Note: the PDK is modified. The flow below ran on IHP SG13G2 with a modified .lib file, in which the cells' delays, pin capacitances and power were randomly rescaled. The results are therefore not those of the original IHP SG13G2. The other PDK files (.lef, .gds, wire RC) are unchanged.

**src/rtl/muldiv_issue_ctrl_if.sv**
```systemverilog
// muldiv_issue_ctrl_if: decode request, HI/LO read and MulDiv handshake bundle
interface muldiv_issue_ctrl_if #(
    parameter int WIDTH = 32
);
    logic             req_valid;
    logic [2:0]       req_op;
    logic [WIDTH-1:0] req_a;
    logic [WIDTH-1:0] req_b;
    logic             req_ready;
    logic             rd_hi;
    logic             rd_lo;
    logic [WIDTH-1:0] rd_data;
    logic             stall;
    logic             busy;
    logic             md_start;
    logic             md_signed;
    logic             md_div;
    logic [WIDTH-1:0] md_a;
    logic [WIDTH-1:0] md_b;
    logic             md_done;
    logic [WIDTH-1:0] md_hi;
    logic [WIDTH-1:0] md_lo;
    logic [WIDTH-1:0] hi;
    logic [WIDTH-1:0] lo;
    logic             err_timeout;

    // issue controller side
    modport slave (
        input  req_valid, req_op, req_a, req_b, rd_hi, rd_lo, md_done, md_hi, md_lo,
        output req_ready, rd_data, stall, busy, md_start, md_signed, md_div, md_a, md_b,
               hi, lo, err_timeout
    );

    // decode / MulDiv environment side
    modport master (
        output req_valid, req_op, req_a, req_b, rd_hi, rd_lo, md_done, md_hi, md_lo,
        input  req_ready, rd_data, stall, busy, md_start, md_signed, md_div, md_a, md_b,
               hi, lo, err_timeout
    );
endinterface

```
**src/rtl/muldiv_issue_ctrl.sv**
```systemverilog
// muldiv_issue_ctrl: issues mul/div ops to the MulDiv unit and owns architectural HI/LO
module muldiv_issue_ctrl #(
    parameter int WIDTH   = 32,
    parameter int TIMEOUT = 64
) (
    input  logic               clk,
    input  logic               reset,
    muldiv_issue_ctrl_if.slave bus
);
    localparam int         CW      = $clog2(TIMEOUT);
    localparam logic [0:0] IDLE    = 1'b0;
    localparam logic [0:0] WAIT    = 1'b1;
    localparam logic [2:0] OP_MTHI = 3'b100;
    localparam logic [2:0] OP_MTLO = 3'b101;

    logic [0:0]       r_state;
    logic [CW-1:0]    r_cnt;
    logic [WIDTH-1:0] r_hi;
    logic [WIDTH-1:0] r_lo;
    logic [WIDTH-1:0] r_a;
    logic [WIDTH-1:0] r_b;
    logic             r_start;
    logic             r_signed;
    logic             r_div;
    logic             r_err;

    logic w_idle;
    logic w_wait;
    logic w_issue;
    logic w_mthi;
    logic w_mtlo;
    logic w_done;
    logic w_tmo;

    assign w_idle  = r_state == IDLE;
    assign w_wait  = r_state == WAIT;
    // ops 000-011 go to MulDiv, except a divide by zero which is silently dropped
    assign w_issue = w_idle && bus.req_valid && !bus.req_op[2] && !(bus.req_op[1] && bus.req_b == '0);
    assign w_mthi  = w_idle && bus.req_valid && bus.req_op == OP_MTHI;
    assign w_mtlo  = w_idle && bus.req_valid && bus.req_op == OP_MTLO;
    // a done overlapping the start pulse belongs to no op of ours
    assign w_done  = w_wait && bus.md_done && !r_start;
    assign w_tmo   = w_wait && !w_done && r_cnt == CW'(TIMEOUT - 1);

    // IDLE/WAIT state and the WAIT cycle counter
    always_ff @(posedge clk or negedge reset) begin
        if (!reset) begin
            r_state <= IDLE;
            r_cnt   <= '0;
        end else if (w_issue) begin
            r_state <= WAIT;
            r_cnt   <= '0;
        end else if (w_done || w_tmo) begin
            r_state <= IDLE;
            r_cnt   <= '0;
        end else if (w_wait) begin
            r_cnt   <= r_cnt + CW'(1);
        end
    end

    // operand/mode latch held for the whole WAIT, plus the one-cycle start pulse
    always_ff @(posedge clk or negedge reset) begin
        if (!reset) begin
            r_a      <= '0;
            r_b      <= '0;
            r_signed <= 1'b0;
            r_div    <= 1'b0;
            r_start  <= 1'b0;
        end else begin
            r_start <= w_issue;
            if (w_issue) begin
                r_a      <= bus.req_a;
                r_b      <= bus.req_b;
                r_signed <= !bus.req_op[0];
                r_div    <= bus.req_op[1];
            end
        end
    end

    // architectural HI/LO: written by MTHI/MTLO in IDLE or by the MulDiv result
    always_ff @(posedge clk or negedge reset) begin
        if (!reset) begin
            r_hi <= '0;
            r_lo <= '0;
        end else if (w_done) begin
            r_hi <= bus.md_hi;
            r_lo <= bus.md_lo;
        end else begin
            if (w_mthi) r_hi <= bus.req_a;
            if (w_mtlo) r_lo <= bus.req_a;
        end
    end

    // sticky flag recording that an op was abandoned
    always_ff @(posedge clk or negedge reset) begin
        if (!reset) r_err <= 1'b0;
        else if (w_tmo) r_err <= 1'b1;
    end

    assign bus.req_ready   = w_idle;
    assign bus.busy        = w_wait;
    assign bus.stall       = (bus.rd_hi || bus.rd_lo) && w_wait;
    assign bus.rd_data     = bus.rd_hi ? r_hi : r_lo;
    assign bus.md_start    = r_start;
    assign bus.md_signed   = r_signed;
    assign bus.md_div      = r_div;
    assign bus.md_a        = r_a;
    assign bus.md_b        = r_b;
    assign bus.hi          = r_hi;
    assign bus.lo          = r_lo;
    assign bus.err_timeout = r_err;
endmodule
```
**src/flat_wrapper.sv**
```systemverilog
// flat-port wrapper written by rule: the top's interface ports become plain ports
module muldiv_issue_ctrl_flat 
#(
    parameter int WIDTH   = 32,
    parameter int TIMEOUT = 64
)
  (clk, reset, bus_req_valid, bus_req_op, bus_req_a, bus_req_b, bus_rd_hi, bus_rd_lo, bus_md_done, bus_md_hi, bus_md_lo, bus_req_ready, bus_rd_data, bus_stall, bus_busy, bus_md_start, bus_md_signed, bus_md_div, bus_md_a, bus_md_b, bus_hi, bus_lo, bus_err_timeout);
  muldiv_issue_ctrl_if #(.WIDTH(WIDTH)) bus_i ();
  input  logic clk;
  input  logic reset;
  input wire logic [$bits(bus_i.req_valid)-1:0] bus_req_valid;
  input wire logic [$bits(bus_i.req_op)-1:0] bus_req_op;
  input wire logic [$bits(bus_i.req_a)-1:0] bus_req_a;
  input wire logic [$bits(bus_i.req_b)-1:0] bus_req_b;
  input wire logic [$bits(bus_i.rd_hi)-1:0] bus_rd_hi;
  input wire logic [$bits(bus_i.rd_lo)-1:0] bus_rd_lo;
  input wire logic [$bits(bus_i.md_done)-1:0] bus_md_done;
  input wire logic [$bits(bus_i.md_hi)-1:0] bus_md_hi;
  input wire logic [$bits(bus_i.md_lo)-1:0] bus_md_lo;
  output wire logic [$bits(bus_i.req_ready)-1:0] bus_req_ready;
  output wire logic [$bits(bus_i.rd_data)-1:0] bus_rd_data;
  output wire logic [$bits(bus_i.stall)-1:0] bus_stall;
  output wire logic [$bits(bus_i.busy)-1:0] bus_busy;
  output wire logic [$bits(bus_i.md_start)-1:0] bus_md_start;
  output wire logic [$bits(bus_i.md_signed)-1:0] bus_md_signed;
  output wire logic [$bits(bus_i.md_div)-1:0] bus_md_div;
  output wire logic [$bits(bus_i.md_a)-1:0] bus_md_a;
  output wire logic [$bits(bus_i.md_b)-1:0] bus_md_b;
  output wire logic [$bits(bus_i.hi)-1:0] bus_hi;
  output wire logic [$bits(bus_i.lo)-1:0] bus_lo;
  output wire logic [$bits(bus_i.err_timeout)-1:0] bus_err_timeout;
  assign bus_i.req_valid = bus_req_valid;
  assign bus_i.req_op = bus_req_op;
  assign bus_i.req_a = bus_req_a;
  assign bus_i.req_b = bus_req_b;
  assign bus_i.rd_hi = bus_rd_hi;
  assign bus_i.rd_lo = bus_rd_lo;
  assign bus_i.md_done = bus_md_done;
  assign bus_i.md_hi = bus_md_hi;
  assign bus_i.md_lo = bus_md_lo;
  assign bus_req_ready = bus_i.req_ready;
  assign bus_rd_data = bus_i.rd_data;
  assign bus_stall = bus_i.stall;
  assign bus_busy = bus_i.busy;
  assign bus_md_start = bus_i.md_start;
  assign bus_md_signed = bus_i.md_signed;
  assign bus_md_div = bus_i.md_div;
  assign bus_md_a = bus_i.md_a;
  assign bus_md_b = bus_i.md_b;
  assign bus_hi = bus_i.hi;
  assign bus_lo = bus_i.lo;
  assign bus_err_timeout = bus_i.err_timeout;
  muldiv_issue_ctrl #(.WIDTH(WIDTH), .TIMEOUT(TIMEOUT)) u_core (.clk(clk), .reset(reset), .bus(bus_i));
endmodule
```
**config.mk**
```make
export PLATFORM = ihp-sg13g2
export DESIGN_NAME = muldiv_issue_ctrl_flat
export DESIGN_NICKNAME = d
export VERILOG_FILES = /design/src/rtl/muldiv_issue_ctrl_if.sv /design/src/rtl/muldiv_issue_ctrl.sv /design/src/flat_wrapper.sv
export SDC_FILE = /design/constraint.sdc
export NUM_CORES = 1
export LEC_CHECK = 0
export BUFFER_PORTS_ARGS = -buffer_cell sg13g2_buf_2
export CORE_MARGIN = 35
export CORE_UTILIZATION = 53
export CTS_CLUSTER_DIAMETER = 50
export DETAILED_ROUTE_END_ITERATION = 10
export LIB_FILES = /design/modified/sg13g2_stdcell_typ_1p20V_25C.lib
export PLACE_DENSITY = 0.88
export SYNTH_ARGS = -nofsm -noshare
export SYNTH_HDL_FRONTEND = slang
export SYNTH_SLANG_ARGS = --single-unit
```
**constraint.sdc**
```tcl
create_clock -name clk -period 6 [get_ports clk]
set_input_delay 1.5 -clock clk [delete_from_list [all_inputs] [get_ports clk]]
set_output_delay 1.5 -clock clk [all_outputs]
set_load 0.01 [all_outputs]
```
**ihp-sg13g2_excerpts/config.mk**
```make
# Excerpt of ihp-sg13g2/config.mk
# The design's config.mk overrides what is set with ?=.
export DONT_USE_CELLS += \
sg13g2_lgcp_1 \
sg13g2_sighold \
sg13g2_slgcp_1 \
sg13g2_dfrbp_2
export IO_PLACER_V ?= Metal2
export IO_PLACER_H ?= Metal3
export MIN_ROUTING_LAYER    ?= Metal2
export MAX_ROUTING_LAYER    ?= Metal5
```
**ihp-sg13g2_excerpts/tech.lef**
```lef
# Excerpt of ihp-sg13g2/lef/sg13g2_tech.lef
LAYER Metal1
  TYPE ROUTING ;
  DIRECTION HORIZONTAL ;
  PITCH 0.42 ;
  WIDTH 0.16 ;
END Metal1
LAYER Metal2
  TYPE ROUTING ;
  DIRECTION VERTICAL ;
  PITCH 0.48 ;
  WIDTH 0.20 ;
END Metal2
LAYER Metal3
  TYPE ROUTING ;
  DIRECTION HORIZONTAL ;
  PITCH 0.42 ;
  WIDTH 0.20 ;
END Metal3
LAYER Metal4
  TYPE ROUTING ;
  DIRECTION VERTICAL ;
  PITCH 0.48 ;
  WIDTH 0.20 ;
END Metal4
LAYER Metal5
  TYPE ROUTING ;
  DIRECTION HORIZONTAL ;
  PITCH 0.42 ;
  WIDTH 0.20 ;
END Metal5
# Excerpt of ihp-sg13g2/lef/sg13g2_stdcell.lef
SITE CoreSite
  CLASS CORE ;
  SIZE 0.48 BY 3.78 ;
END CoreSite
```
**ihp-sg13g2_excerpts/setRC.tcl**
```tcl
# Excerpt of ihp-sg13g2/setRC.tcl
# Resistance in kohm and capacitance in pF, per um of wire. Final timing uses extracted values instead.
set_layer_rc -layer Metal2 -resistance 2.53519E-03 -capacitance 1.69121E-04
set_layer_rc -layer Metal3 -resistance 1.54329E-03 -capacitance 1.82832E-04
set_layer_rc -layer Metal4 -resistance 6.31424E-04 -capacitance 1.66454E-04
set_layer_rc -layer Metal5 -resistance 6.84051E-04 -capacitance 8.57431E-05
set_wire_rc -signal -resistance 2.07259E-03 -capacitance 1.73072E-04
set_wire_rc -clock -resistance 2.48603E-03 -capacitance 1.44812E-04
```
**ihp-sg13g2_excerpts/modified/cells.lib**
```liberty
/* modified .lib: these are not the original PDK's values */
/* An excerpt, not the whole library; the values are the modified ones that the flow read. It holds,
   for a selection of cell families, the type with the most instances after synthesis of the first
   run. It also covers part of the worst setup path after synthesis of the first run. Some of that
   path's arcs have their delay table, with only the index points near the path's slews and loads.
   Of an arc's conditions, only those that set its delay on the path are kept. Further tables are
   examples, with their first few index points only. Other cells, attributes and tables are omitted.
   */
/* /design/modified/sg13g2_stdcell_typ_1p20V_25C.lib (modified) */
library (sg13g2_stdcell_typ_1p20V_25C) {
  delay_model : table_lookup;
  capacitive_load_unit (1,pf);
  leakage_power_unit : "1pW";
  time_unit : "1ns";
  voltage_unit : "1V";
  nom_voltage : 1.2;
  power_lut_template (POWER_7x7ds1) {
    variable_1 : input_transition_time;
    variable_2 : total_output_net_capacitance;
  }
  lu_table_template (TIMING_DELAY_7x7ds1) {
    variable_1 : input_net_transition;
    variable_2 : total_output_net_capacitance;
  }
  power_lut_template (passive_POWER_7x1ds1) {
    variable_1 : input_transition_time;
  }
  cell (sg13g2_a21oi_1) {
    area : 9.072;
    cell_leakage_power : 101.885;
    pin (Y) {
      direction : "output";
      function : "!((A1*A2)+B1)";
      timing () {
        related_pin : "A1";
        timing_sense : negative_unate;
        timing_type : combinational;
        cell_rise (TIMING_DELAY_7x7ds1) {
          index_1 ("0.0186, 0.0966, 0.174");
          index_2 ("0.001, 0.0234");
          values ( \
            "0.0722417, 0.275203", \
            "0.111878, 0.325189", \
            "0.133574, 0.367216" \
          );
        }
      }
      internal_power () {
        related_pin : "B1";
        rise_power (POWER_7x7ds1) {
          index_1 ("0.0186, 0.0966, 0.174");
          index_2 ("0.001, 0.0234, 0.039");
          values ( \
            "0.00224888, 0.00269757, 0.00265618", \
            "0.00218927, 0.00244801, 0.00249617", \
            "0.00234369, 0.00237125, 0.00243092" \
          );
        }
      }
    }
    pin (A1) {
      direction : "input";
      capacitance : 0.00256183;
    }
    pin (A2) {
      direction : "input";
      capacitance : 0.00259207;
    }
    pin (B1) {
      direction : "input";
      capacitance : 0.00244655;
    }
  }
  cell (sg13g2_and2_1) {
    area : 9.072;
    cell_leakage_power : 166.508;
    pin (X) {
      direction : "output";
      function : "(A*B)";
      timing () {
        related_pin : "A";
        timing_sense : positive_unate;
        timing_type : combinational;
        cell_rise (TIMING_DELAY_7x7ds1) {
          index_1 ("0.0186, 0.0966, 0.174");
          index_2 ("0.001, 0.0234");
          values ( \
            "0.108065, 0.220184", \
            "0.160534, 0.274239", \
            "0.194966, 0.310018" \
          );
        }
      }
    }
    pin (A) {
      direction : "input";
      capacitance : 0.00195777;
    }
    pin (B) {
      direction : "input";
      capacitance : 0.00195281;
    }
  }
  cell (sg13g2_buf_1) {
    area : 7.2576;
    pin (X) {
      direction : "output";
      function : "A";
      timing () {
        related_pin : "A";
        timing_sense : positive_unate;
        timing_type : combinational;
        cell_rise (TIMING_DELAY_7x7ds1) {
          index_1 ("0.0186, 0.0966, 0.174");
          index_2 ("0.001, 0.0234, 0.039, 0.0648");
          values ( \
            "0.0760424, 0.176432, 0.243103, 0.353153", \
            "0.126951, 0.228319, 0.295099, 0.404976", \
            "0.158796, 0.261292, 0.327945, 0.438007" \
          );
        }
      }
    }
    pin (A) {
      direction : "input";
      capacitance : 0.00212759;
    }
  }
  cell (sg13g2_buf_2) {
    area : 9.072;
    cell_leakage_power : 145.236;
    pin (X) {
      direction : "output";
      function : "A";
    }
    pin (A) {
      direction : "input";
      capacitance : 0.0024621;
    }
  }
  cell (sg13g2_dfrbpq_1) {
    area : 48.9888;
    cell_leakage_power : 811.72;
    pin (Q) {
      direction : "output";
      function : "IQ";
      timing () {
        related_pin : "CLK";
        timing_sense : non_unate;
        timing_type : rising_edge;
        cell_rise (TIMING_DELAY_7x7ds1) {
          index_1 ("0.0186, 0.0966, 0.174");
          index_2 ("0.001, 0.0234");
          values ( \
            "0.146933, 0.208263", \
            "0.18225, 0.24412", \
            "0.206379, 0.268135" \
          );
        }
      }
    }
    pin (CLK) {
      direction : "input";
      capacitance : 0.00307434;
      internal_power () {
        rise_power (passive_POWER_7x1ds1) {
          index_1 ("0.0186, 0.0966, 0.174");
          values ( \
            "0.00950025, 0.00916803, 0.00919073" \
          );
        }
      }
    }
    pin (D) {
      direction : "input";
      capacitance : 0.00157578;
    }
    pin (RESET_B) {
      direction : "input";
      capacitance : 0.00564619;
    }
    ff (IQ,IQN) {
      clear : "RESET_B'";
      clocked_on : "CLK";
      next_state : "D";
    }
  }
  cell (sg13g2_inv_1) {
    area : 5.4432;
    cell_leakage_power : 90.7246;
    pin (Y) {
      direction : "output";
      function : "!(A)";
      timing () {
        related_pin : "A";
        timing_sense : negative_unate;
        timing_type : combinational;
        cell_rise (TIMING_DELAY_7x7ds1) {
          index_1 ("0.0186, 0.0966");
          index_2 ("0.001, 0.0234");
          values ( \
            "0.027968, 0.11546", \
            "0.0541734, 0.173235" \
          );
        }
      }
    }
    pin (A) {
      direction : "input";
      capacitance : 0.0029248;
    }
  }
  cell (sg13g2_mux2_1) {
    area : 18.144;
    cell_leakage_power : 391.679;
    pin (X) {
      direction : "output";
      function : "(!S*A0)+(S*A1)";
      timing () {
        related_pin : "S";
        timing_sense : negative_unate;
        timing_type : combinational;
        when : "(A0 * !A1)";
        cell_fall (TIMING_DELAY_7x7ds1) {
          index_1 ("0.3294, 0.6408");
          index_2 ("0.001, 0.0234, 0.039");
          values ( \
            "0.320008, 0.414361, 0.466267", \
            "0.383836, 0.478223, 0.530265" \
          );
        }
      }
      internal_power () {
        related_pin : "S";
        rise_power (POWER_7x7ds1) {
          index_1 ("0.0186, 0.0966, 0.174");
          index_2 ("0.001, 0.0234, 0.039");
          values ( \
            "0.012889, 0.0134295, 0.0134685", \
            "0.0127593, 0.0132724, 0.0133553", \
            "0.012715, 0.0131275, 0.013215" \
          );
        }
      }
    }
    pin (A0) {
      direction : "input";
      capacitance : 0.00300299;
    }
    pin (A1) {
      direction : "input";
      capacitance : 0.00311538;
    }
    pin (S) {
      direction : "input";
      capacitance : 0.00545433;
    }
  }
  cell (sg13g2_nand2_1) {
    area : 7.2576;
    cell_leakage_power : 103.182;
    pin (Y) {
      direction : "output";
      function : "!(A*B)";
      timing () {
        related_pin : "A";
        timing_sense : negative_unate;
        timing_type : combinational;
        cell_rise (TIMING_DELAY_7x7ds1) {
          index_1 ("0.0186, 0.0966");
          index_2 ("0.001, 0.0234");
          values ( \
            "0.0363488, 0.138976", \
            "0.069929, 0.207221" \
          );
        }
      }
    }
    pin (A) {
      direction : "input";
      capacitance : 0.00294365;
    }
    pin (B) {
      direction : "input";
      capacitance : 0.00303768;
    }
  }
  cell (sg13g2_nor2_1) {
    area : 7.2576;
    cell_leakage_power : 76.2896;
    pin (Y) {
      direction : "output";
      function : "!(A+B)";
      timing () {
        related_pin : "A";
        timing_sense : negative_unate;
        timing_type : combinational;
        cell_rise (TIMING_DELAY_7x7ds1) {
          index_1 ("0.0186, 0.0966");
          index_2 ("0.001, 0.0234");
          values ( \
            "0.0557907, 0.22998", \
            "0.0872621, 0.271373" \
          );
        }
      }
    }
    pin (A) {
      direction : "input";
      capacitance : 0.00288865;
    }
    pin (B) {
      direction : "input";
      capacitance : 0.00277311;
    }
  }
  cell (sg13g2_o21ai_1) {
    area : 9.072;
    cell_leakage_power : 188.694;
    pin (Y) {
      direction : "output";
      function : "!((A1+A2)*B1)";
      timing () {
        related_pin : "A1";
        timing_sense : negative_unate;
        timing_type : combinational;
        cell_rise (TIMING_DELAY_7x7ds1) {
          index_1 ("0.0186, 0.0966, 0.174");
          index_2 ("0.001, 0.0234");
          values ( \
            "0.090236, 0.301896", \
            "0.12872, 0.345643", \
            "0.153743, 0.383083" \
          );
        }
      }
    }
    pin (A1) {
      direction : "input";
      capacitance : 0.00306811;
    }
    pin (A2) {
      direction : "input";
      capacitance : 0.00303995;
    }
    pin (B1) {
      direction : "input";
      capacitance : 0.00292076;
    }
  }
  cell (sg13g2_or4_1) {
    area : 14.5152;
    cell_leakage_power : 140.243;
    pin (X) {
      direction : "output";
      function : "(A+B+C+D)";
      timing () {
        related_pin : "A";
        timing_sense : positive_unate;
        timing_type : combinational;
        cell_rise (TIMING_DELAY_7x7ds1) {
          index_1 ("0.0186, 0.0966, 0.174");
          index_2 ("0.001, 0.0234, 0.039");
          values ( \
            "0.066199, 0.134447, 0.177748", \
            "0.108417, 0.176516, 0.219832", \
            "0.137591, 0.2069, 0.250058" \
          );
        }
      }
    }
    pin (A) {
      direction : "input";
      capacitance : 0.00248434;
    }
    pin (B) {
      direction : "input";
      capacitance : 0.00239726;
    }
    pin (C) {
      direction : "input";
      capacitance : 0.00236581;
    }
    pin (D) {
      direction : "input";
      capacitance : 0.002287;
    }
  }
  cell (sg13g2_xnor2_1) {
    area : 14.5152;
    cell_leakage_power : 292.15;
    pin (Y) {
      direction : "output";
      function : "!(A^B)";
      timing () {
        related_pin : "A";
        timing_sense : non_unate;
        timing_type : combinational;
        cell_rise (TIMING_DELAY_7x7ds1) {
          index_1 ("0.0186, 0.0966, 0.174");
          index_2 ("0.001, 0.0234, 0.039");
          values ( \
            "0.0875777, 0.300128, 0.444919", \
            "0.13192, 0.351919, 0.497295", \
            "0.159466, 0.396651, 0.543283" \
          );
        }
      }
    }
    pin (A) {
      direction : "input";
      capacitance : 0.00449743;
    }
    pin (B) {
      direction : "input";
      capacitance : 0.00407065;
    }
  }
}
```
# results with the modified .lib
-- Cells and area after synthesis of the first run, for the excerpt's cell types
- instances and area (cell type ; number ; total area (µm²)):
    dfrbpq_1 ; 139 ; 6809.4
    a21oi_1 ; 102 ; 925.3
    mux2_1 ; 84 ; 1524.1
    nand2_1 ; 43 ; 312.1
    nor2_1 ; 38 ; 275.8
    o21ai_1 ; 37 ; 335.7
    and2_1 ; 22 ; 199.6
    buf_2 ; 16 ; 145.2
    buf_1 ; 9 ; 65.3
    inv_1 ; 6 ; 32.7
    or4_1 ; 1 ; 14.5
    xnor2_1 ; 1 ; 14.5
    other types (16) ; 89 ; 1152.1
    all cells ; 587 ; 11806.3

-- Cell delays on the worst setup path before layout of the first run
OpenSTA, ideal clock, no wires.
- kind: input-to-output
- arrival at the input port: 1.5000 ns
- arc by arc (cell type ; pins ; edge in and out ; input slew (ns) ; fanout ; load (pF) ; cell delay (ns)):
    buf_1 ; A -> X ; rise -> rise ; 0.0000 ; 6 ; 0.0230 ; 0.1622
    buf_1 ; A -> X ; rise -> rise ; 0.1558 ; 10 ; 0.0550 ; 0.3886
    mux2_1 ; S -> X ; rise -> fall ; 0.3545 ; 1 ; 0.0100 ; 0.3631
- data arrival time: 2.4139 ns
- data required time: 4.5000 ns
- slack: 2.0861 ns

# results with the modified .lib
==> results of run 1 <==
==> area by class of cell <==
type / count / area, µm²
Sequential cell: 139 / 6810
Fill cell: 847 / 5340
Multi-Input combinational cell: 398 / 4350
Timing Repair Buffer: 375 / 3270
Clock buffer: 49 / 1500
Clock inverter: 11 / 59.9
Inverter: 7 / 39.9
==> kinds of logic after synthesis <==
group | count (synthesis) | synth area share (%)
buffers and inverters | 50 | 5.50
multiplexers | 84 | 12.9
XOR/XNOR | 1 | 0.123
AND/OR/NAND/NOR | 153 | 10.8
AO/OA/AOI/OAI | 160 | 13.0
flip-flops | 139 | 57.7
==> critical path, cell delays in order <==
cell and delay (ns):
buf_2 0.19, buf_1 0.29, buf_1 0.40, mux2_1 0.34
buf_2 0.16
==> state kept, by name (all words and copies together) (netlist names), 6 cells and up <==
register / flops
u_core.r_cnt: 6
u_core.bus.hi: 32
u_core.bus.md_a: 32
u_core.bus.lo: 32
u_core.bus.md_b: 32
==> metrics by stage <==
stage | util [%] | worst slack [ns]
3_3_place_gp | 67.7 | 1.68
5_1_grt | 75.0 | 1.55
6_report | 75.0 | 1.62
2_1_floorplan | - | 2.09
4_1_cts | 75.0 | 1.62
3_5_place_dp | 67.7 | 1.63
==> final timing paths <==
kind,start,slack [ns],endpoint
min in group asynchronous,reset,1.24,u_core.bus.hi[29]
min reg2reg,u_core.bus.err_timeout,0.32,u_core.bus.err_timeout
min,u_core.bus.err_timeout,0.32,u_core.bus.err_timeout
max in group asynchronous,reset,3.53,u_core.bus.busy
max reg2reg,u_core.bus.md_start,3.13,u_core.bus.lo[19]
max,bus_rd_hi,1.62,bus_rd_data[3]
==> synth_stat cells (all sizes together) <==
cell    number
buf         43
or2          1
nor2        38
and2        22
a21oi      102
o21ai       37
xnor2        1
nand2b       1
inv          7
nor2b       33
a21o        19
dfrbpq     139
nor3         2
and4         1
mux2        84
nand3        3
nand2       44
nand4        1
nor4         6
a221oi       2
or4          1
==> power groups by stage <==
stage          Sequential, mW  Clock, mW  Combinational [mW]
2_1_floorplan            1.50          0               0.304
3_3_place_gp             1.48          0               0.794
3_5_place_dp             1.49          0               0.812
4_1_cts                  1.48       1.52               0.822
5_1_grt                  1.50       1.57               0.874
6_report                 1.49       1.52               0.814
==> per-layer routing <==
metal   routed length, µm  up-vias
Metal3              16800      119
Metal5                  0        -
Metal2              19000     2796
Metal4                711        0
Metal1                  -     2923
==> results by group, run 1 <==
Power and ir drop
  – Switching Share: 21.8%
  – Power Internal: approximately 3 mW
  – Clock group share of total power: 39.8%
  – Design Power: ~3.8 mW
  – Leak: 541 nW
  – Combinational Power Share: 21.3%
  – NetSw: between 0.8 and 0.9 mW
  – PwrDens: between 200 and 250 nW/µm²
  – Max VDD drop: between 3 and 4 mV
  – Flop pwr share: 38.9%

Place
  – Routability Congestion: 0.607
  – Placed cell count: 919
  – Post-DP HPWL: about 30,000 µm
  – Placed Area: 14,500 µm²
  – Port Buffers: 303

Timing
  – Layout Skew: approximately 0.011 ns
  – Final hold slack: roughly 0.32 ns
  – Pins over their fanout limit: 1
  – Fin. Hold Viols: 0
  – Slew Limit Fails: 0
  – Setup TNS: 0 ns
  – Final Setup Violations: 0
  – Max frequency: ~230 MHz
  – Relative slew slack: between 70% and 80%
  – Tmin final: roughly 4.4 ns
  – Fin crit share: 73.0%
  – Worst slew pin tran: roughly 0.60 ns
  – RSZ-0062 raised after global routing: no

Final layout
  – Commonest non-fill, non-tap cell in the layout: buf_2
  – Non-Filler Instances: 979
  – Final-stage net count: around 1,100
  – Most frequent cells in the layout: 303 x buf_2, 139 x dfrbpq_1, 102 x a21oi_1
  – Layout cell share with drive strength beyond 1: between 30% and 40%
  – Antenna cells: 0
  – Area growth syn-to-layout: 35.8%
  – Final Cell Area: 16,000 µm²

Setup path
  – Setup CP Type: in2out
  – Crit-path max FO: 8
  – Worst Setup End Kind: primary output
  – Critical path arrival: about 2.9 ns
  – Worst-case reg-to-reg path depth: 10
  – Startpoint types: primary input
  – CP Data Required Time: ~4.5 ns

Global route
  – GRT Total Usage: about a tenth
  – Number of global-route vias before repair: 5,966
  – Largest net degree at the start of global routing: 17
  – Global-route track usage on Metal2: between 20% and 30%
  – Metal4 Track Usage GR: 0.0893%
  – Grt peak-use layer: Metal2
  – Initial antenna violation count: 0
  – Congestion Overflow GR: 0
  – First-pass GRT wire length: 50,800 µm
  – Metal3 Use GR: 16.0%

Logic synthesis
  – YS warnings: 1
  – Synth Cell Area: around 12,000 µm²
  – Post-synth top area share: ~58%
  – Mapped Cells: roughly 600
  – Yosys reg bits: about 140
  – Top cells by area, synth: dfrbpq_1 58%, mux2_1 13%, a21oi_1 7.8%, o21ai_1 2.8%, nand2_1 2.6%
  – Unique masters post-synth: 28
  – Syn_area_per_cell: just over 20 µm²
  – Syn_nets: 724
  – Sequential fraction of the synthesis area: 57.7%
  – Yosys top cell by area: dfrbpq_1

Clock network
  – CTS Hold Bufs: 0
  – Post-CTS Setup Bufs: 0
  – Worst-Skew Late Latency: about 0.59 ns
  – CTS buffer count: slightly below 50
  – H-tree depth: 5
  – Clk root buf: buf_8
  – Cts repair resizes: 0
  – Clock sinks: between 100 and 150
  – CTS max path bufs: 3
  – CTS tree: built
  – Clock Pin Slew Worst Setup and Hold Paths: around 0.040 ns

Hold path
  – Hold WC Path Type: reg2reg
  – Worst hold stages: 1

Die
  – Starting density of the core: 55.2%
  – Die height: between 200 and 250 µm
  – I/O Pins: 304
  – Tap Cells: 0
  – Width of the die: roughly 220 µm
  – Die area: about 48,000 µm²
  – Site Rows: 38
  – Core ar.: 21,400 µm²

Route
  – Initial DRT Pass Iterations: 4
  – Post-DR wirelength/cell: around 37 µm
  – Vias per inst: slightly below 6
  – Antenna Nets Post-Route: 0
  – WL final: roughly 37,000 µm
  – Remaining DRCs: 0
  – DRT iter0 DRCs: between 200 and 300
  – Via count: between 5,000 and 6,000

Run status
  – Status: finished, violations left
  – Failing checks: fanout limit

Job
  – Max cap viols: 0
Note: power is estimated with default switching activity, not from simulation.
==> run 2, diff against run 1 <==
- CORE_UTILIZATION: 53 -> 49
- PLACE_DENSITY: 0.88 -> 0.82
- clock period: 6 -> 4.2 ns (I/O delays scaled with it)
# results with the modified .lib
==> run 2 against run 1 <==
Effect of this change:
- the flow still finishes with violations (fanout limit)
- clock power is 42% higher
- die area grew 5.5%
- combinational power rose by 43%
- sequential share of layout area fell by 0.23 points
- largest cell class unchanged
==> results by group, run 2 (synthesized netlist as in run 1, its figures left out) <==
Run status
  – Status: finished, violations left
  – Failing checks: fanout limit

Setup path
  – Critical path arrival: 2.16 ns (-0.72 ns)
  – CP max-delay cell: buf_1
  – Most used cell, CP: buf_2
  – CP Data Required Time: 3.15 ns (-1.35 ns)
  – Setup CP Type: in2out
  – Critical path depth: 4 (-1)
  – Buf/Inv on CP: 3 (-1)
  – Crit-path max FO: 8 (unchanged)
  – Worst-case reg-to-reg path depth: 8 (-2)
  – Delay-heaviest family, CP: buffers and inverters
  – Worst path max stage delay: 0.44 ns (+0.04 ns)
  – Worst Setup End Kind: primary output
  – CP cell instances: buf_2, buf_1, mux2_1, buf_2
  – Startpoint types: primary input

Global route
  – Largest net degree at the start of global routing: 17 (unchanged)
  – GRT Total Usage: 8.98% (-0.71 points)
  – Number of global-route vias before repair: 6,023 (+0.96%)
  – Initial antenna violation count: 0 (unchanged)
  – Congestion Overflow GR: 0 (unchanged)
  – First-pass GRT wire length: 49,900 µm (-1.7%)

Timing
  – Final Setup Violations: 0 (unchanged)
  – Layout Skew: 0.0116 ns (+0.000733 ns)
  – RSZ-0062 raised after global routing: no
  – Setup TNS: 0 ns (unchanged)
  – Slew Limit Fails: 0 (unchanged)
  – Tmin final: about 3.2 ns
  – Worst slew pin tran: 0.444 ns (-0.151 ns)
  – Pins over their fanout limit: 1 (unchanged)
  – Max frequency: 311 MHz
  – Fin crit share: around 76%
  – Relative slew slack: 82.3% (+6.0 points)
  – Fin. Hold Viols: 0 (unchanged)

Final layout
  – Antenna cells: 0 (unchanged)
  – Most frequent cells in the layout: 308 x buf_2, 139 x dfrbpq_1, 102 x a21oi_1
  – Layout cell share with drive strength beyond 1: 36.4% (+0.10 points)
  – Commonest non-fill, non-tap cell in the layout: buf_2
  – Final-stage net count: 1,118 (+0.99%)
  – Area growth syn-to-layout: 36.5%

Die
  – Site Rows: 40 (+5.3%)
  – Die height: 225 µm (+2.7%)
  – Starting density of the core: 50.4% (-4.9 points)
  – Tap Cells: 0 (unchanged)
  – I/O Pins: 304 (unchanged)
  – Width of the die: 225 µm (+2.7%)
  – Core ar.: 23,400 µm² (+9.7%)
  – Die area: 50,700 µm² (+5.5%)

Place
  – Routability Congestion: 0.610 (+0.56%)
  – Port Buffers: 303 (unchanged)
  – Post-DP HPWL: 30,200 µm (+2.0%)

Hold path
  – Hold WC Path Type: reg2reg
  – Worst hold stages: 1 (unchanged)

Power and ir drop
  – Leak: 666 nW (+23%)
  – Design Power: 5.43 mW (+42%)
  – PwrDens: 337 nW/µm² (+41%)
  – Max VDD drop: 4.18 mV (+8.0%)

Clock network
  – CTS buffer count: 49 (unchanged)
  – H-tree depth: 5 (unchanged)
  – Cts repair resizes: 0 (unchanged)
  – Clock sinks: 139 (unchanged)
  – CTS Hold Bufs: 0 (unchanged)
  – Clk root buf: buf_8
  – CTS max path bufs: 3 (unchanged)
  – Clock Pin Slew Worst Setup and Hold Paths: 0.04 ns (about the same)
  – CTS tree: built
  – Worst-Skew Late Latency: 0.60 ns (about the same)
  – Post-CTS Setup Bufs: 0 (unchanged)

Route
  – Initial DRT Pass Iterations: 4 (unchanged)
  – Via count: 5,811 (-0.46%)
  – WL final: 35,800 µm (-1.9%)
  – DRT iter0 DRCs: 252 (-15%)
  – Antenna Nets Post-Route: 0 (unchanged)
  – Remaining DRCs: 0 (unchanged)
  – Post-DR wirelength/cell: 36.2 µm (-3.0%)
  – Vias per inst: 5.87 (-1.6%)

Job
  – Max cap viols: 0 (unchanged)
## run 2: cell types whose count changed in the layout (fill, tap and decap cells not counted), sizes merged
| cell | previous run | this run |
|---|---|---|
| buf | 424 | 435 |
## run 2: layout make-up
type / count / area [µm²]
timing repair buffer: 386 / 3360
clock inverter: 11 / 59.9
multi-input combinational: 398 / 4350
sequential: 139 / 6810
inverter: 7 / 39.9
fill: 1058 / 7320
clock buffer: 49 / 1500
## run 2: report_power, final
group	switching, mW	internal (mW)	total [mW]
clock network	0.486	1.68	2.16
registers	0.177	1.93	2.11
logic	0.497	0.659	1.16
## run 2: worst paths after layout
check / startpoint / slack (ns) / endpoint
worst max-delay path: bus_rd_hi / 0.99 / bus_rd_data[7]
worst min-delay path: u_core.bus.err_timeout / 0.31 / u_core.bus.err_timeout
worst max register to register: u_core.bus.md_start / 1.87 / u_core.bus.hi[18]
worst min register to register: u_core.bus.err_timeout / 0.31 / u_core.bus.err_timeout
max in group asynchronous: reset / 2.25 / u_core.bus.md_signed
min in group asynchronous: reset / 0.95 / u_core.bus.md_a[26]
## run 2: stage by stage
| stage | instances | cell area, µm² | hold slack (ns) | setup slack (ns) | utilization, % |
|---|---|---|---|---|---|
| floorplan | 587 | 11800 | 0.314 | 1.19 | - |
| global placement | 930 | 14600 | 0.305 | 0.990 | 62.1 |
| detailed placement | 930 | 14600 | 0.309 | 0.896 | 62.1 |
| CTS | 990 | 16100 | 0.317 | 0.964 | 68.8 |
| global route | 990 | 16100 | 0.338 | 0.914 | 68.8 |
| finish | 990 | 16100 | 0.312 | 0.989 | 68.8 |
## run 2: routing by layer
layer / global-route usage (%) / up-vias / wire length [µm]
Metal3: 15.5 / 92 / 17000
Metal4: 0.226 / 6 / 573
Metal1: - / 2959 / -
Metal2: 20.7 / 2754 / 18200
Metal5: 0 / - / 39
==> run 3, diff against run 2 <==
- CORE_UTILIZATION: 49 -> 45
- PLACE_DENSITY: 0.82 -> 0.79
- clock period: 4.2 -> 2.7 ns (I/O delays scaled with it)
# results with the modified .lib
==> run 3 against run 2 <==
Effect of this change:
- the flow still finishes with violations (fanout limit)
- sequential share of layout area decreased by 0.78 points
- via count down 2.3%
- critical path depth stayed put
- critical endpoint is now bus_rd_data[28]
- largest power group unchanged
==> results by group, run 3 (synthesized netlist as in run 1, its figures left out) <==
Final layout
  – Final-stage net count: 1,127 (+0.81%)
  – Most frequent cells in the layout: 313 x buf_2, 139 x dfrbpq_1, 102 x a21oi_1
  – Area growth syn-to-layout: 39.1%
  – Antenna cells: 0 (unchanged)
  – Commonest non-fill, non-tap cell in the layout: buf_2
  – Layout cell share with drive strength beyond 1: 37.9% (+1.6 points)
  – Non-Filler Instances: 999 (+0.91%)

Clock network
  – CTS buffer count: 49 (unchanged)
  – Post-CTS Setup Bufs: 0 (unchanged)
  – Clock Pin Slew Worst Setup and Hold Paths: 0.04 ns (about the same)
  – CTS Hold Bufs: 0 (unchanged)
  – Clk root buf: buf_8
  – Worst-Skew Late Latency: 0.59 ns (about the same)
  – CTS max path bufs: 3 (unchanged)
  – Cts repair resizes: 0 (unchanged)
  – Clock sinks: 139 (unchanged)
  – H-tree depth: 5 (unchanged)
  – CTS tree: built

Die
  – Tap Cells: 0 (unchanged)
  – Width of the die: 232 µm (+3.0%)
  – I/O Pins: 304 (unchanged)
  – Starting density of the core: 46.0% (-4.4 points)
  – Site Rows: 42 (+5.0%)
  – Core ar.: 25,700 µm² (+9.6%)
  – Die height: 232 µm (+3.0%)
  – Die area: 53,800 µm² (+6.1%)

Global route
  – Grt peak-use layer: Metal2
  – Initial antenna violation count: 0 (unchanged)
  – Metal4 Track Usage GR: 0.252% (+0.026 points)
  – GRT Total Usage: 8.50% (-0.48 points)
  – Number of global-route vias before repair: 6,093 (+1.2%)
  – Global-route track usage on Metal2: 19.1% (-1.6 points)
  – Congestion Overflow GR: 0 (unchanged)
  – Metal3 Use GR: 15.0% (-0.46 points)
  – First-pass GRT wire length: 50,400 µm (+0.91%)
  – Largest net degree at the start of global routing: 17 (unchanged)

Place
  – Port Buffers: 303 (unchanged)
  – Post-DP HPWL: 29,800 µm (-1.4%)
  – Routability Congestion: 0.646 (+5.9%)
  – Placed cell count: 939 (+0.97%)

Timing
  – Layout Skew: 0.00804 ns (-0.00360 ns)
  – Fin crit share: roughly nine tenths
  – Max frequency: ~420 MHz
  – Slew Limit Fails: 0 (unchanged)
  – Relative slew slack: 83.2% (+0.93 points)
  – Tmin final: ~2.4 ns
  – Fin. Hold Viols: 0 (unchanged)
  – Final Setup Violations: 0 (unchanged)
  – Final hold slack: 0.322 ns (+0.00997 ns)
  – Worst slew pin tran: 0.421 ns (-0.0233 ns)
  – Pins over their fanout limit: 1 (unchanged)
  – Setup TNS: 0 ns (unchanged)
  – RSZ-0062 raised after global routing: no

Hold path
  – Worst hold stages: 1 (unchanged)
  – Hold WC Path Type: reg2reg

Route
  – DRT iter0 DRCs: 240 (-4.8%)
  – WL final: 35,400 µm (-1.1%)
  – Post-DR wirelength/cell: 35.4 µm (-2.0%)
  – Via count: 5,678 (-2.3%)
  – Vias per inst: 5.68 (-3.2%)
  – Antenna Nets Post-Route: 0 (unchanged)
  – Remaining DRCs: 0 (unchanged)
  – Initial DRT Pass Iterations: 4 (unchanged)

Power and ir drop
  – Power Internal: 6.69 mW (+57%)
  – Flop pwr share: 38.7% (-0.2 points)
  – Clock group share of total power: 39.6% (-0.2 points)
  – Leak: 799 nW (+20%)
  – Switching Share: 21.1% (-0.26 points)
  – PwrDens: 516 nW/µm² (+53%)
  – NetSw: 1.79 mW (+54%)
  – Max VDD drop: 5.93 mV (+42%)
  – Combinational Power Share: 21.7% (+0.4 points)

Setup path
  – Startpoint types: primary input
  – Worst Setup End Kind: primary output
  – Worst-case reg-to-reg path depth: 8 (unchanged)
  – Crit-path max FO: 8 (unchanged)
  – Setup CP Type: in2out
  – CP Data Required Time: 2.03 ns (-1.12 ns)
  – Critical path arrival: 1.72 ns (-0.44 ns)

Run status
  – Failing checks: fanout limit
  – Status: finished, violations left

Job
  – Max cap viols: 0 (unchanged)
run 3: cell count changes in the layout (fill, tap and decap cells not counted), sizes merged:
cell  before  now
buf      435  444
run 3: area by class of cell:
class	count	area, µm²
repair buffers	395	3660
clock inverters	11	59.9
multi-input cells	398	4350
inverters	7	39.9
flip-flops and latches	139	6810
fillers	1242	9260
clock buffers	49	1500
run 3: worst max-delay path, stage by stage:
cell and delay [ns]:
buf_2 0.20, buf_2 0.34, mux2_1 0.33, buf_2 0.17
run 3: path summary, 6_finish.rpt:
| kind | start | to | slack, ns |
|---|---|---|---|
| min in group asynchronous | reset | u_core.bus.lo[30] | 0.45 |
| worst min-delay path | u_core.bus.err_timeout | u_core.bus.err_timeout | 0.32 |
| worst min register to register | u_core.bus.err_timeout | u_core.bus.err_timeout | 0.32 |
| worst max register to register | u_core.bus.md_start | u_core.bus.hi[8] | 0.77 |
| max in group asynchronous | reset | u_core.bus.lo[15] | 1.41 |
| worst max-delay path | bus_rd_hi | bus_rd_data[28] | 0.31 |
run 3: per-layer routing:
| layer | vias up | share of wire [%] | wire length (µm) |
|---|---|---|---|
| Metal5 | - | 0.017 | 6 |
| Metal4 | 2 | 1.7 | 617 |
| Metal3 | 72 | 49 | 17300 |
| Metal2 | 2635 | 50 | 17500 |
| Metal1 | 2969 | - | - |
run 3: power by group through the flow:
stage | sequential, mW | combinational, mW | clock, mW
floorplan | 3.34 | 0.674 | 0
global placement | 3.29 | 1.83 | 0
detailed placement | 3.30 | 1.86 | 0
CTS | 3.28 | 1.87 | 3.38
global route | 3.34 | 1.99 | 3.48
finish | 3.28 | 1.84 | 3.36
run 3: per-stage QoR:
stage          setup slack, ns  area (µm²)  total power, mW  utilization [%]
3_5_place_dp            0.0868       14900             5.16             57.9
4_1_cts                  0.267       16400             8.53             64.0
5_1_grt                  0.216       16400             8.81             64.0
2_1_floorplan            0.436       11800             4.01                -
3_3_place_gp             0.157       14900             5.12             57.9
6_report                 0.309       16400             8.48             64.0
